--- src/rtl/axi_intr_pkg.sv ---
// rtl/axi_intr_pkg.sv - register offsets, response type and limits for axi_intr_ctrl
package axi_intr_pkg;

  localparam int unsigned MAX_INTR = 32;

  localparam logic [7:0] REG_GIE = 8'h00;
  localparam logic [7:0] REG_IER = 8'h04;
  localparam logic [7:0] REG_ISR = 8'h08;
  localparam logic [7:0] REG_IAR = 8'h0C;
  localparam logic [7:0] REG_IPR = 8'h10;
  localparam logic [7:0] REG_IMR = 8'h14;

  typedef logic [1:0] resp_t;
  localparam resp_t RESP_OKAY = 2'b00;

endpackage

--- src/rtl/axi_intr_src.sv ---
// rtl/axi_intr_src.sv - one interrupt source: edge/level detect, ISR bit, pending output
// Define AXI_INTR_SYNC_EN to insert a 2-flop synchroniser ahead of edge detect.
module axi_intr_src
  import axi_intr_pkg::*;
(
  input  logic clk,
  input  logic rst,
  input  logic intr_in,
  input  logic edge_mode,
  input  logic ack,
  input  logic enable,
  output logic isr,
  output logic pend
);

  logic src;
  logic set;
  logic intr_d_q, intr_d_d;
  logic isr_q, isr_d;

`ifdef AXI_INTR_SYNC_EN
  logic sync1_q, sync1_d;
  logic sync2_q, sync2_d;

  always_comb begin
    sync1_d = intr_in;
    sync2_d = sync1_q;
  end

  always_ff @(posedge clk) begin
    if (rst) begin
      sync1_q <= 1'b0;
      sync2_q <= 1'b0;
    end else begin
      sync1_q <= sync1_d;
      sync2_q <= sync2_d;
    end
  end

  assign src = sync2_q;
`else
  assign src = intr_in;
`endif

  // A set in the same cycle as an ack wins so the new event is never dropped.
  always_comb begin
    intr_d_d = src;
    set      = edge_mode ? (src & ~intr_d_q) : src;
    isr_d    = set | (isr_q & ~ack);
  end

  always_ff @(posedge clk) begin
    if (rst) begin
      intr_d_q <= 1'b0;
      isr_q    <= 1'b0;
    end else begin
      intr_d_q <= intr_d_d;
      isr_q    <= isr_d;
    end
  end

  assign isr  = isr_q;
  assign pend = isr_q & enable;

endmodule

--- src/rtl/axi_intr_ctrl.sv ---
// rtl/axi_intr_ctrl.sv - AXI4-Lite interrupt controller aggregating NUM_INTR sources into irq
// Optional AXI_INTR_SYNC_EN adds input synchronisers inside each source cell.
module axi_intr_ctrl
  import axi_intr_pkg::*;
#(
  parameter int unsigned NUM_INTR           = 1,
  parameter int unsigned C_S_AXI_DATA_WIDTH = 32,
  parameter int unsigned C_S_AXI_ADDR_WIDTH = 5,
  parameter bit          IRQ_ACTIVE_HIGH    = 1'b1,
  parameter logic [31:0] RESET_MODE         = 32'h0
) (
  input  logic                            ACLK,
  input  logic                            ARESET,
  input  logic [NUM_INTR-1:0]             intr,
  output logic                            irq,
  input  logic [C_S_AXI_ADDR_WIDTH-1:0]   S_AXI_AWADDR,
  input  logic [2:0]                      S_AXI_AWPROT,
  input  logic                            S_AXI_AWVALID,
  output logic                            S_AXI_AWREADY,
  input  logic [C_S_AXI_DATA_WIDTH-1:0]   S_AXI_WDATA,
  input  logic [C_S_AXI_DATA_WIDTH/8-1:0] S_AXI_WSTRB,
  input  logic                            S_AXI_WVALID,
  output logic                            S_AXI_WREADY,
  output logic [1:0]                      S_AXI_BRESP,
  output logic                            S_AXI_BVALID,
  input  logic                            S_AXI_BREADY,
  input  logic [C_S_AXI_ADDR_WIDTH-1:0]   S_AXI_ARADDR,
  input  logic [2:0]                      S_AXI_ARPROT,
  input  logic                            S_AXI_ARVALID,
  output logic                            S_AXI_ARREADY,
  output logic [C_S_AXI_DATA_WIDTH-1:0]   S_AXI_RDATA,
  output logic [1:0]                      S_AXI_RRESP,
  output logic                            S_AXI_RVALID,
  input  logic                            S_AXI_RREADY
);

  localparam int unsigned AW   = C_S_AXI_ADDR_WIDTH;
  localparam int unsigned DW   = C_S_AXI_DATA_WIDTH;
  localparam int unsigned NSRC = (NUM_INTR > MAX_INTR) ? MAX_INTR : NUM_INTR;

  localparam logic [AW-1:0] A_GIE = AW'(REG_GIE);
  localparam logic [AW-1:0] A_IER = AW'(REG_IER);
  localparam logic [AW-1:0] A_ISR = AW'(REG_ISR);
  localparam logic [AW-1:0] A_IAR = AW'(REG_IAR);
  localparam logic [AW-1:0] A_IPR = AW'(REG_IPR);
  localparam logic [AW-1:0] A_IMR = AW'(REG_IMR);

  typedef enum logic [1:0] {W_IDLE, W_ACK, W_RESP} wstate_e;
  typedef enum logic [1:0] {R_IDLE, R_ACK, R_RESP} rstate_e;

  wstate_e         wstate_q;
  rstate_e         rstate_q;
  logic            awready_q, bvalid_q, arready_q, rvalid_q;
  logic [DW-1:0]   rdata_q;
  logic [DW-1:0]   rmux;
  logic [DW-1:0]   wmask, wbits;
  logic            wr_en;

  logic            gie_q, gie_d;
  logic [NSRC-1:0] ier_q, ier_d;
  logic [NSRC-1:0] imr_q, imr_d;
  logic [NSRC-1:0] ack;
  logic [NSRC-1:0] isr, pend;
  logic            irq_q, irq_d;

  // Ready pulses for one cycle; the register write lands on the edge that ends it.
  always_ff @(posedge ACLK) begin
    if (ARESET) begin
      wstate_q  <= W_IDLE;
      awready_q <= 1'b0;
      bvalid_q  <= 1'b0;
    end else begin
      case (wstate_q)
        W_IDLE: if (S_AXI_AWVALID && S_AXI_WVALID) begin
          awready_q <= 1'b1;
          wstate_q  <= W_ACK;
        end
        W_ACK: begin
          awready_q <= 1'b0;
          bvalid_q  <= 1'b1;
          wstate_q  <= W_RESP;
        end
        W_RESP: if (S_AXI_BREADY) begin
          bvalid_q <= 1'b0;
          wstate_q <= W_IDLE;
        end
        default: wstate_q <= W_IDLE;
      endcase
    end
  end

  always_ff @(posedge ACLK) begin
    if (ARESET) begin
      rstate_q  <= R_IDLE;
      arready_q <= 1'b0;
      rvalid_q  <= 1'b0;
      rdata_q   <= '0;
    end else begin
      case (rstate_q)
        R_IDLE: if (S_AXI_ARVALID) begin
          arready_q <= 1'b1;
          rstate_q  <= R_ACK;
        end
        R_ACK: begin
          arready_q <= 1'b0;
          rvalid_q  <= 1'b1;
          rdata_q   <= rmux;
          rstate_q  <= R_RESP;
        end
        R_RESP: if (S_AXI_RREADY) begin
          rvalid_q <= 1'b0;
          rstate_q <= R_IDLE;
        end
        default: rstate_q <= R_IDLE;
      endcase
    end
  end

  assign wr_en = (wstate_q == W_ACK);

  always_comb begin
    wmask = '0;
    for (int b = 0; b < DW / 8; b++) wmask[8*b +: 8] = {8{S_AXI_WSTRB[b]}};
    wbits = S_AXI_WDATA & wmask;
    gie_d = gie_q;
    ier_d = ier_q;
    imr_d = imr_q;
    ack   = '0;
    if (wr_en) begin
      case (S_AXI_AWADDR)
        A_GIE:   if (S_AXI_WSTRB[0]) gie_d = S_AXI_WDATA[0];
        A_IER:   ier_d = (ier_q & ~wmask[NSRC-1:0]) | wbits[NSRC-1:0];
        A_IAR:   ack   = wbits[NSRC-1:0];
        A_IMR:   imr_d = (imr_q & ~wmask[NSRC-1:0]) | wbits[NSRC-1:0];
        default: ;
      endcase
    end
    irq_d = gie_q & (|pend);
  end

  always_comb begin
    rmux = '0;
    case (S_AXI_ARADDR)
      A_GIE:   rmux = DW'(gie_q);
      A_IER:   rmux = DW'(ier_q);
      A_ISR:   rmux = DW'(isr);
      A_IPR:   rmux = DW'(pend);
      A_IMR:   rmux = DW'(imr_q);
      default: rmux = '0;
    endcase
  end

  always_ff @(posedge ACLK) begin
    if (ARESET) begin
      gie_q <= 1'b0;
      ier_q <= '0;
      imr_q <= RESET_MODE[NSRC-1:0];
      irq_q <= 1'b0;
    end else begin
      gie_q <= gie_d;
      ier_q <= ier_d;
      imr_q <= imr_d;
      irq_q <= irq_d;
    end
  end

  for (genvar i = 0; i < NSRC; i++) begin : g_src
    axi_intr_src u_src (
      .clk       (ACLK),
      .rst       (ARESET),
      .intr_in   (intr[i]),
      .edge_mode (imr_q[i]),
      .ack       (ack[i]),
      .enable    (ier_q[i]),
      .isr       (isr[i]),
      .pend      (pend[i])
    );
  end

  assign irq           = IRQ_ACTIVE_HIGH ? irq_q : ~irq_q;
  assign S_AXI_AWREADY = awready_q;
  assign S_AXI_WREADY  = awready_q;
  assign S_AXI_BVALID  = bvalid_q;
  assign S_AXI_BRESP   = RESP_OKAY;
  assign S_AXI_ARREADY = arready_q;
  assign S_AXI_RVALID  = rvalid_q;
  assign S_AXI_RDATA   = rdata_q;
  assign S_AXI_RRESP   = RESP_OKAY;

  logic unused_bits;
  assign unused_bits = ^{S_AXI_AWPROT, S_AXI_ARPROT, wmask, wbits};

endmodule

--- config.mk ---
export PLATFORM = asap7
export DESIGN_NAME = axi_intr_ctrl
export DESIGN_NICKNAME = d
export VERILOG_FILES = /design/src/rtl/axi_intr_pkg.sv /design/src/rtl/axi_intr_src.sv /design/src/rtl/axi_intr_ctrl.sv
export SDC_FILE = /design/constraint.sdc
export NUM_CORES = 1
export LEC_CHECK = 0
export ABC_AREA = 0
export BUFFER_PORTS_ARGS = -buffer_cell BUFx2_ASAP7_75t_R
export CORE_UTILIZATION = 40
export CORNER = TC
export DETAILED_ROUTE_END_ITERATION = 8
export PLACE_DENSITY = 0.95
export SYNTH_ARGS = -nofsm -noshare
export SYNTH_HDL_FRONTEND = slang
export SYNTH_SLANG_ARGS = --single-unit
--- constraint.sdc ---
# times in ps, capacitances in fF
create_clock -name ACLK -period 279 [get_ports ACLK]
set_input_delay 55.8 -clock ACLK [delete_from_list [all_inputs] [get_ports ACLK]]
set_output_delay 55.8 -clock ACLK [all_outputs]
set_load 3 [all_outputs]
* Word level (Yosys, flattened, before mapping) *
Index checks and enable logic that the tools add are counted.

storage, ports and cells
  input bits = 60
  memory bits (read-only) = 0
  memories = 0
  register bits after elaboration = 46
  RAM bits = 0
  logic and storage cells = 77
  bits in latches = 0

cells by class
  shift operators = 0
  multiplexer cells = 18
  divide/modulo/power cells = 0
  bitwise gates (word level) = 13
  equal/unequal tests = 15
  magnitude comparators = 0
  reductions and logical operators = 18
  multipliers = 0
  add/subtract/negate cells = 0

operators with widths
  operator              count
  $reduce_and A2 Y1     8
  $eq A5 B5 Y1 const B  3
  $pmux W2 S3           2
  $eq A5 B3 Y1 const B  2
  $eq A5 B4 Y1 const B  2
  $logic_not A5 Y1      2
  $mux W2               4
  $ne A2 B2 Y1 const B  4
  $pmux W1 S2           4
  $reduce_bool A2 Y1    4
  $and A1 B1 Y1         7
  $mux W1               7
  $pmux W1 S5           1
  $eq A2 B1 Y1 const B  2
  $eq A2 B2 Y1 const B  2
  $logic_not A2 Y1      2
  $not A1 Y1            3
  $or A1 B1 Y1          3
  $reduce_and A3 Y1     1
  $logic_and A1 B1 Y1   1

* Depth between registers and ports, before layout *
Gate-level depths: netlist of run 1.

  word-level depth = 6
  mapped depth = 5
  mapped depth without buffers = 4

* Modules after synthesis *
A second synthesis of run 1 with hierarchy kept.

unflattened totals
  cell total of the unflattened synthesis = 121
  area total of the unflattened synthesis = 13.268 um^2

by module, submodules not included
  module         times used  area an instance (um^2)  cells an instance
  axi_intr_ctrl  1           12.058                   111
  axi_intr_src   1           1.210                    10

* Least setup slack after synthesis of run 1 *
Ideal clock, no wire load.

  path kind = reg2reg
  start = register wstate_q[1]
  end = register gie_q
  clock period less this slack = 194.5 ps
  required time = 258.6 ps
  library setup time = 20.4 ps
  setup slack = 84.5 ps
  stages on the path, launching flop included = 5
  data arrival time = 174.0 ps
  cells stage by stage = DFFHQNx1 -> INVx1 -> OR5x1 -> OAI21x1 -> AND3x1

on the way
  longest elaborated chain between the ends = 2

RTL lines
  what                         RTL line              source
  start, declared              axi_intr_ctrl.sv:51   wstate_e wstate_q;
  start signal, assigned       axi_intr_ctrl.sv:69   wstate_q <= W_IDLE;
  start signal, assigned       axi_intr_ctrl.sv:76   wstate_q <= W_ACK;
  start signal, assigned       axi_intr_ctrl.sv:81   wstate_q <= W_RESP;
  $eq A2 B1 Y1                 axi_intr_ctrl.sv:119  assign wr_en = (wstate_q == W_ACK);
  $reduce_and A3 Y1 (no line)  n/a
  end signal, assigned         axi_intr_ctrl.sv:160  gie_q <= gie_d;
  end, declared                axi_intr_ctrl.sv:59   logic gie_q, gie_d;

Every way passes these cells.
A chain may end at the register's enable or synchronous reset.

* Worst setup path in the final report of run 1 *
Ends and elaborated chain as after synthesis.

==> impl_metrics.yaml, run 1 <==
floorplanning:
  core_area_um2: 30.0
  die-area_um2: 58.3
  core.rowCount: 20
  die_h_um: 7.64
  ios: 102
  initial_core_util: 0.423
  die_x_um: 7.64
synthesis:
  netlist-cell-type-count: 20
  synth_cells: 121
  yosys_register_bits: 15
  ys.warnings.count: 1
  synth-seq-area-share: 0.344
  syn_area_per_cell_um2: 0.105
  syn_area_um2: 12.7
timing:
  fmax_ghz: 4.90
  maxSlewViolCount: 0
  fin_skew_ps: 3.62
  tightest_slew_ps: 66.7
  finalCriticalPeriod_ps: 204
  hold_ws_ps: 29.1
  hold_viol_final: 0
  max_slew_margin: 0.791
  fin_setup_tns_ps: 0
  finalCritPeriodShare: 0.732
  setup_slack_ps: 74.8
  rsz0062_at_grt: "no"
  setup_viol: 0
cts:
  ctsResizeCount: 0
  cts.reportedPaths.clkPinSlew_ps: 29
  htreeDepth: 1
  cts_root_buf: "BUFx2"
  cts_tree: "built"
  numCtsBuffers: 3
  cts_setup_buffers: 0
  clk_latency_ps: 43
  cts.sink_count: 15
  ctsHoldBuffers: 0
  clk_path_buf_depth: 2
finish:
  n_antenna_cell: 0
  nFillCells: 187
  finalNetCount: 209
  stdcell_count: 188
  drive_gt1_frac: 0.270
  ff_latch_area_um2: 4.37
  multiInputGateArea_um2: 4.56
  post-route-cell-area_um2: 14.9
  utilization: 0.497
  area.growth.synth_to_final_pct: 17.3
placed_design:
  dp.cells: 184
  pre_cts_slack_ps: 69.2
  gp_congestion: 0.479
  post_dp_cell_area_um2: 14.5
  hpwl_um: 198
  io_buffers: 26
grt:
  track_usage: 0.0461
  m4_usage: 0.0346
  m3_usage: 0.0728
  grt_pass1_wl_um: 356
  top_usage_layer: "M2"
  grt_max_degree: 11
  grt_util_m2: 0.0908
  overflow: 0
  grt_pass1_vias: 952
route:
  vias: 918
  drt_iter0_drc: 12
  wl_um: 221
  first_pass_iters: 2
  wl_per_cell_um: 1.18
  drtAntennaViolNets: 0
  drt-vias-per-instance: 4.88
  drc: 0
critical_path:
  slowest_stage: "DFFHQNx1"
  worstSetupPathType: "register to register"
  end_kind: "register"
  cp_data_required_time_ps: 310
  startpoint_type: "register"
  path_buf_inv: 1
  cp.arrival_ps: 236
  crit_fanout: 5
  critPathMaxStageDelay_ps: 67
  worstPathCellList: "INVx1 > OR5x1 > OAI21x1 > AND3x1"
  path_delay_family: "simple AND/OR/NAND/NOR gates"
power_and_ir_drop:
  peakVddDrop_uv: 5250
  power.leakage_nw: 10.8
  powerDensity_nw_per_um2: 9700
  power_mw: 0.145
flow_run:
  maxCapViolCount: 0
outcome:
  status: "complete, no violations"
hold_path:
  hp-class: "primary input to register"
## power breakdown
part	internal, mW	total (mW)	switching [mW]
combinational	0.0103	0.0298	0.0195
clock	0.0260	0.0466	0.0206
sequential	0.0663	0.0682	0.00187
## cells in the final DEF (no fill, tap or decap)
cell and n:
AND2x2 3, AND3x1 7, AND4x1 2, AO21x1 4, AO32x1 1, AOI211x1 1, AOI21x1 2, BUFx10 1
BUFx2 29, DFFHQNx1 15, INVx1 22, NAND2x1 1, OA211x2 2, OA21x2 4, OAI21x1 4, OR3x1 11
OR4x1 1, OR4x2 1, OR5x1 2, TIELOx1 35
## final cells by class
cell class / instances / share of cell area
tie: 35 / 0.103
tap: 40 / 0.0782
inverter: 22 / 0.0645
sequential: 15 / 0.293
multi-input combinational: 46 / 0.306
timing repair buffer: 26 / 0.127
clock buffer: 4 / 0.0283
## synthesized netlist by cell type (all sizes together)
cell | count | area (µm²)
AO21 | 4 | 0.350
BUF | 37 | 2.77
INV | 22 | 0.962
OR5 | 2 | 0.233
DFFHQN | 15 | 4.37
OR3 | 11 | 0.962
TIELO | 1 | 0.0437
OAI21 | 4 | 0.467
NAND2 | 1 | 0.0875
AND3 | 7 | 0.612
AND4 | 2 | 0.204
OA21 | 4 | 0.408
AO32 | 1 | 0.117
AOI211 | 1 | 0.175
OR4 | 2 | 0.219
OA211 | 2 | 0.233
AOI21 | 2 | 0.233
AND2 | 3 | 0.262
## flip-flops by register name, summed over array words and instances (netlist names)
signal                flops
S_AXI_ARREADY             1
S_AXI_AWREADY             1
S_AXI_BVALID              1
S_AXI_RDATA               1
S_AXI_RVALID              1
g_src.u_src.intr_d_q      1
g_src.u_src.isr           1
gie_q                     1
ier_q                     1
imr_q                     1
irq                       1
rstate_q                  2
wstate_q                  2
## final timing paths
check	depth (start not counted)	slack (ps)	end	from
max	4	75	gie_q	wstate_q[1]
min	2	29	wstate_q[1]	ARESET
max reg2reg	4	75	gie_q	wstate_q[1]
min reg2reg	1	59	S_AXI_BVALID	S_AXI_BVALID
## metal layers
metal	up-vias	part of all wire	routed length (µm)
M1	376	-	-
M2	425	0.33	73
M3	77	0.38	84
M4	40	0.14	31
M5	0	0.14	30
M6	0	0	0
M7	-	0	0
## cell families (layout without fill, tap and decap cells)
| group | after synthesis | after routing | synth area share |
|---|---|---|---|
| AND/OR/NAND/NOR | 28 | 28 | 0.203 |
| AO/OA/AOI/OAI | 18 | 18 | 0.156 |
| other | 1 | 35 | 0.00344 |
| flip-flops | 15 | 15 | 0.344 |
| buffers and inverters | 59 | 52 | 0.294 |
Note: power is estimated with default switching activity, not from simulation.
==> run 2: changes to the inputs <==
--- a/config.mk
+++ b/config.mk
@@ -7,10 +7,10 @@
 export LEC_CHECK = 0
 export ABC_AREA = 0
 export BUFFER_PORTS_ARGS = -buffer_cell BUFx2_ASAP7_75t_R
-export CORE_UTILIZATION = 40
+export CORE_UTILIZATION = 34
 export CORNER = TC
 export DETAILED_ROUTE_END_ITERATION = 8
-export PLACE_DENSITY = 0.95
+export PLACE_DENSITY = 0.89
 export SYNTH_ARGS = -nofsm -noshare
 export SYNTH_HDL_FRONTEND = slang
 export SYNTH_SLANG_ARGS = --single-unit
==> constraint.sdc (replaced) <==
# times in ps, capacitances in fF
create_clock -name ACLK -period 170 [get_ports ACLK]
set_input_delay 34 -clock ACLK [delete_from_list [all_inputs] [get_ports ACLK]]
set_output_delay 34 -clock ACLK [all_outputs]
set_load 3 [all_outputs]
==> impl_metrics.yaml, run 2 (same netlist as run 1, synthesis figures left out) <==
outcome:
  status: "finished with violations"
  violations: "setup timing"
grt:
  grt_pass1_wl_um: 388
  track_usage: 0.0466
  grt_max_degree: 11
  grt_pass1_vias: 982
  overflow: 0
timing:
  maxSlewViolCount: 0
  finalCriticalPeriod_ps: 185
  tightest_slew_ps: 64.8
  setup_viol: 6
  fmax_ghz: 5.42
  setup_slack_ps: -14.6
  finalCritPeriodShare: 1.09
  hold_ws_ps: 7.94
  max_slew_margin: 0.798
  fin_skew_ps: 3.53
  hold_viol_final: 0
  rsz0062_at_grt: "yes"
finish:
  utilization: 0.459
  n_antenna_cell: 0
  finalNetCount: 222
  stdcell_count: 205
  post-route-cell-area_um2: 16.5
  final_common_cell: "TIELOx1"
  final_cell_mix: "TIELOx1 (35), BUFx2 (23), INVx1 (19), BUFx3 (16), DFFHQNx1 (15)"
  drive_gt1_frac: 0.348
  reg_top3: "rstate_q (2), wstate_q (2)"
  nFillCells: 217
  area.growth.synth_to_final_pct: 29.6
floorplanning:
  core.rowCount: 22
  die_x_um: 8.12
  die_h_um: 8.12
  ios: 102
  die-area_um2: 65.9
  core_area_um2: 35.9
  initial_core_util: 0.354
cts:
  ctsHoldBuffers: 0
  cts_root_buf: "BUFx2"
  cts.reportedPaths.clkPinSlew_ps: 28
  numCtsBuffers: 3
  clk_path_buf_depth: 2
  htreeDepth: 1
  cts.sink_count: 15
  clk_latency_ps: 44
  cts_tree: "built"
placed_design:
  post_dp_cell_area_um2: 15.3
  hpwl_um: 200
  io_buffers: 26
  gp_congestion: 0.472
  dp.cells: 196
  pre_cts_slack_ps: -18.9
power_and_ir_drop:
  comb_power_share: 0.241
  power.leakage_nw: 13.6
  clkPwrFrac: 0.310
  pwr-share-seq: 0.449
  p_int_mw: 0.177
  powerDensity_nw_per_um2: 15100
  switching_share: 0.288
  p_switching_mw: 0.0715
  peakVddDrop_uv: 4230
critical_path:
  crit_fanout: 5
  worstSetupPathType: "register to register"
  startpoint_type: "register"
  cp.arrival_ps: 220
  critPathMaxStageDelay_ps: 62
  slowest_stage: "DFFHQNx1"
  cp_data_required_time_ps: 205
  end_kind: "register"
  worstPathCellList: "INVx2 > OR5x1 > OAI21x1 > AND3x1"
route:
  drt-vias-per-instance: 4.75
  wl_um: 239
  wl_per_cell_um: 1.17
  vias: 973
  drt_iter0_drc: 13
  first_pass_iters: 2
  drc: 0
  drtAntennaViolNets: 0
hold_path:
  hp-class: "primary input to register"
flow_run:
  maxCapViolCount: 0
-- run 2: cell types whose count changed in the layout (fill, tap and decap cells not counted), sizes merged --
cell | before | now
BUF | 30 | 43
-- run 2: what timing repair did --
action | 4_1_cts | 5_1_grt
cloned | 0 | 0
resized for setup | 7 | 5
pin swaps | 0 | 2
endpoints found under the setup margin | 8 | 11
setup buffers | 2 | 3
-- run 2: critical path: cells and delay by family (launching register included) --
kind                   cells  cell delay (ps)
buffers and inverters      1               13
flip-flops                 1               61
AND/OR/NAND/NOR            2               82
AO/OA/AOI/OAI              1               19
-- run 2: worst paths after layout --
kind / slack (ps) / endpoint / startpoint / cells after the start
worst min-delay path: 8 / g_src[0].u_src.intr_d_q / intr / 2
worst max register to register: -15 / ier_q / wstate_q[1] / 4
worst min register to register: 63 / S_AXI_RDATA[0] / S_AXI_RDATA[0] / 2
worst max-delay path: -15 / ier_q / wstate_q[1] / 4
-- run 2: stage by stage --
| stage | power (mW) | setup TNS [ps] |
|---|---|---|
| detailed placement | 0.169 | -63.8 |
| finish | 0.248 | -47.3 |
| floorplan | 0.166 | -82.9 |
| CTS | 0.244 | -47.1 |
| global placement | 0.168 | -60.2 |
| global route | 0.257 | -99.8 |
-- run 2: layout make-up --
type	instances	area [µm²]	share of cell area
multi-input cells	46	4.56	0.277
clock buffers	4	0.423	0.0257
repair buffers	39	3.30	0.200
tie cells	35	1.53	0.0929
flip-flops and latches	15	4.37	0.265
well taps	44	1.28	0.0779
inverters	22	1.01	0.0611
-- run 2: power by group through the flow --
stage	logic [mW]	clock network [mW]	registers, mW
3_5_place_dp	0.0530	0	0.116
3_3_place_gp	0.0526	0	0.116
4_1_cts	0.0555	0.0770	0.111
2_1_floorplan	0.0499	0	0.116
6_report	0.0599	0.0769	0.111
5_1_grt	0.0630	0.0823	0.112
-- run 2: per-layer routing --
layer,track usage,routed length (µm)
M3,0.0835,101
M4,0.0437,36
M7,0,0
M5,0.0275,26
M2,0.0786,75
M6,0,0
==> run 3: changes to the inputs <==
--- a/config.mk
+++ b/config.mk
@@ -7,10 +7,12 @@
 export LEC_CHECK = 0
 export ABC_AREA = 0
 export BUFFER_PORTS_ARGS = -buffer_cell BUFx2_ASAP7_75t_R
-export CORE_UTILIZATION = 34
+export CELL_PAD_IN_SITES_DETAIL_PLACEMENT = 0
+export CELL_PAD_IN_SITES_GLOBAL_PLACEMENT = 1
+export CORE_UTILIZATION = 22
 export CORNER = TC
 export DETAILED_ROUTE_END_ITERATION = 8
-export PLACE_DENSITY = 0.89
+export PLACE_DENSITY = 0.88
 export SYNTH_ARGS = -nofsm -noshare
 export SYNTH_HDL_FRONTEND = slang
 export SYNTH_SLANG_ARGS = --single-unit
==> impl_metrics.yaml, run 3 (same netlist as run 1, synthesis figures left out) <==
finish:
  drive_gt1_frac: 0.344
  finalNetCount: 221
  n_antenna_cell: 0
  stdcell_count: 214
  reg_top3: "rstate_q (2), wstate_q (2)"
  nFillCells: 303
  area.growth.synth_to_final_pct: 29.7
  final_cell_mix: "TIELOx1 (35), BUFx2 (24), INVx1 (19), BUFx3 (16), DFFHQNx1 (15)"
  final_common_cell: "TIELOx1"
route:
  drt-vias-per-instance: 4.36
  vias: 932
  wl_um: 251
  drtAntennaViolNets: 0
  wl_per_cell_um: 1.17
  drc: 0
  drt_iter0_drc: 5
  first_pass_iters: 3
cts:
  cts.reportedPaths.clkPinSlew_ps: 26
  clk_latency_ps: 42
  cts.sink_count: 15
  cts_tree: "built"
  ctsHoldBuffers: 0
  clk_path_buf_depth: 2
  htreeDepth: 1
  cts_root_buf: "BUFx2"
  numCtsBuffers: 3
timing:
  finalCritPeriodShare: 1.09
  fmax_ghz: 5.39
  maxSlewViolCount: 0
  rsz0062_at_grt: "yes"
  finalCriticalPeriod_ps: 186
  setup_slack_ps: -15.5
  hold_viol_final: 0
  fin_skew_ps: 3.22
  max_slew_margin: 0.793
  tightest_slew_ps: 66.2
  setup_viol: 4
grt:
  grt_pass1_vias: 960
  track_usage: 0.0335
  overflow: 0
  grt_max_degree: 11
  grt_pass1_wl_um: 385
placed_design:
  gp_congestion: 0.493
  hpwl_um: 222
  io_buffers: 26
  dp.cells: 205
floorplanning:
  core.rowCount: 27
  die_x_um: 9.60
  core_area_um2: 55.1
  die-area_um2: 92.2
  initial_core_util: 0.231
  ios: 102
  die_h_um: 9.60
hold_path:
  worstHoldEndpoint: "rstate_q[0]"
  holdCritStartpoint: "S_AXI_ARVALID"
  holdPathStages: 2
  hp-class: "primary input to register"
critical_path:
  cp.arrival_ps: 218
  r2r_end: "ier_q"
  rr_worst_depth: 4
  startpoint_type: "register"
  reg2reg_setup_slack_ps: -16
  reg2reg_from: "wstate_q[1]"
  worstSetupPathType: "register to register"
  crit_fanout: 5
  cp_data_required_time_ps: 203
  end_kind: "register"
power_and_ir_drop:
  powerDensity_nw_per_um2: 13600
  power_mw: 0.224
  peakVddDrop_uv: 2720
  power.leakage_nw: 13.3
outcome:
  violations: "setup timing"
  status: "finished with violations"
flow_run:
  maxCapViolCount: 0
==> run 3: what timing repair did <==
item,CTS,global route
setup endpoints to repair,8,10
resized for setup,6,5
setup buffers,1,4
==> run 3: how the worst max path moves through the flow <==
stage / startpoint / end / cells after the start / slack [ps]
finish: wstate_q[1] / ier_q / 4 / -16
global route: wstate_q[1] / gie_q / 4 / -22
CTS: wstate_q[1] / ier_q / 4 / -16
detailed placement: wstate_q[1] / ier_q / 4 / -21
global placement: wstate_q[1] / gie_q / 4 / -18
floorplan: wstate_q[1] / gie_q / 4 / -24
==> run 3: critical path, stage by stage (launching register included) <==
cell and delay (ps):
DFFHQNx1 61, INVx2 13, OR5x1 56, OAI21x1 20
AND3x1 26
==> run 3: per-stage QoR <==
stage | setup TNS (ps) | utilization | instance area, µm² | hold slack (ps) | worst slack (ps)
finish | -48.3 | 0.299 | 16.5 | 9.20 | -15.5
global route | -89.0 | 0.299 | 16.5 | 6.66 | -22.3
CTS | -50.2 | 0.290 | 16.0 | 8.09 | -15.8
detailed placement | -72.4 | 0.281 | 15.5 | 58.2 | -21.2
global placement | -61.5 | 0.281 | 15.5 | 59.0 | -18.5
floorplan | -82.9 | - | 14.2 | 37.6 | -24.2
==> run 3: per-layer routing <==
metal | track usage | up-vias | wire (µm) | share of wire
M7 | 0 | - | 0 | 0
M1 | - | 400 | - | -
M4 | 0.0342 | 32 | 45 | 0.18
M5 | 0.0238 | 0 | 30 | 0.12
M2 | 0.0638 | 422 | 91 | 0.36
M6 | 0 | 0 | 0 | 0
M3 | 0.0481 | 78 | 85 | 0.34
==> run 3: cell type report <==
cell class	count	area, µm²	area share
multi-input combinational	46	4.56	0.277
sequential	15	4.37	0.265
timing repair buffer	38	3.15	0.191
tap	54	1.57	0.0955
tie	35	1.53	0.0928
inverter	22	1.01	0.0610
clock buffer	4	0.292	0.0177
==> run 3: power breakdown <==
part,internal (mW),switching [mW]
combinational,0.0231,0.0344
sequential,0.109,0.00263
clock,0.0239,0.0310
total,0.156,0.0680
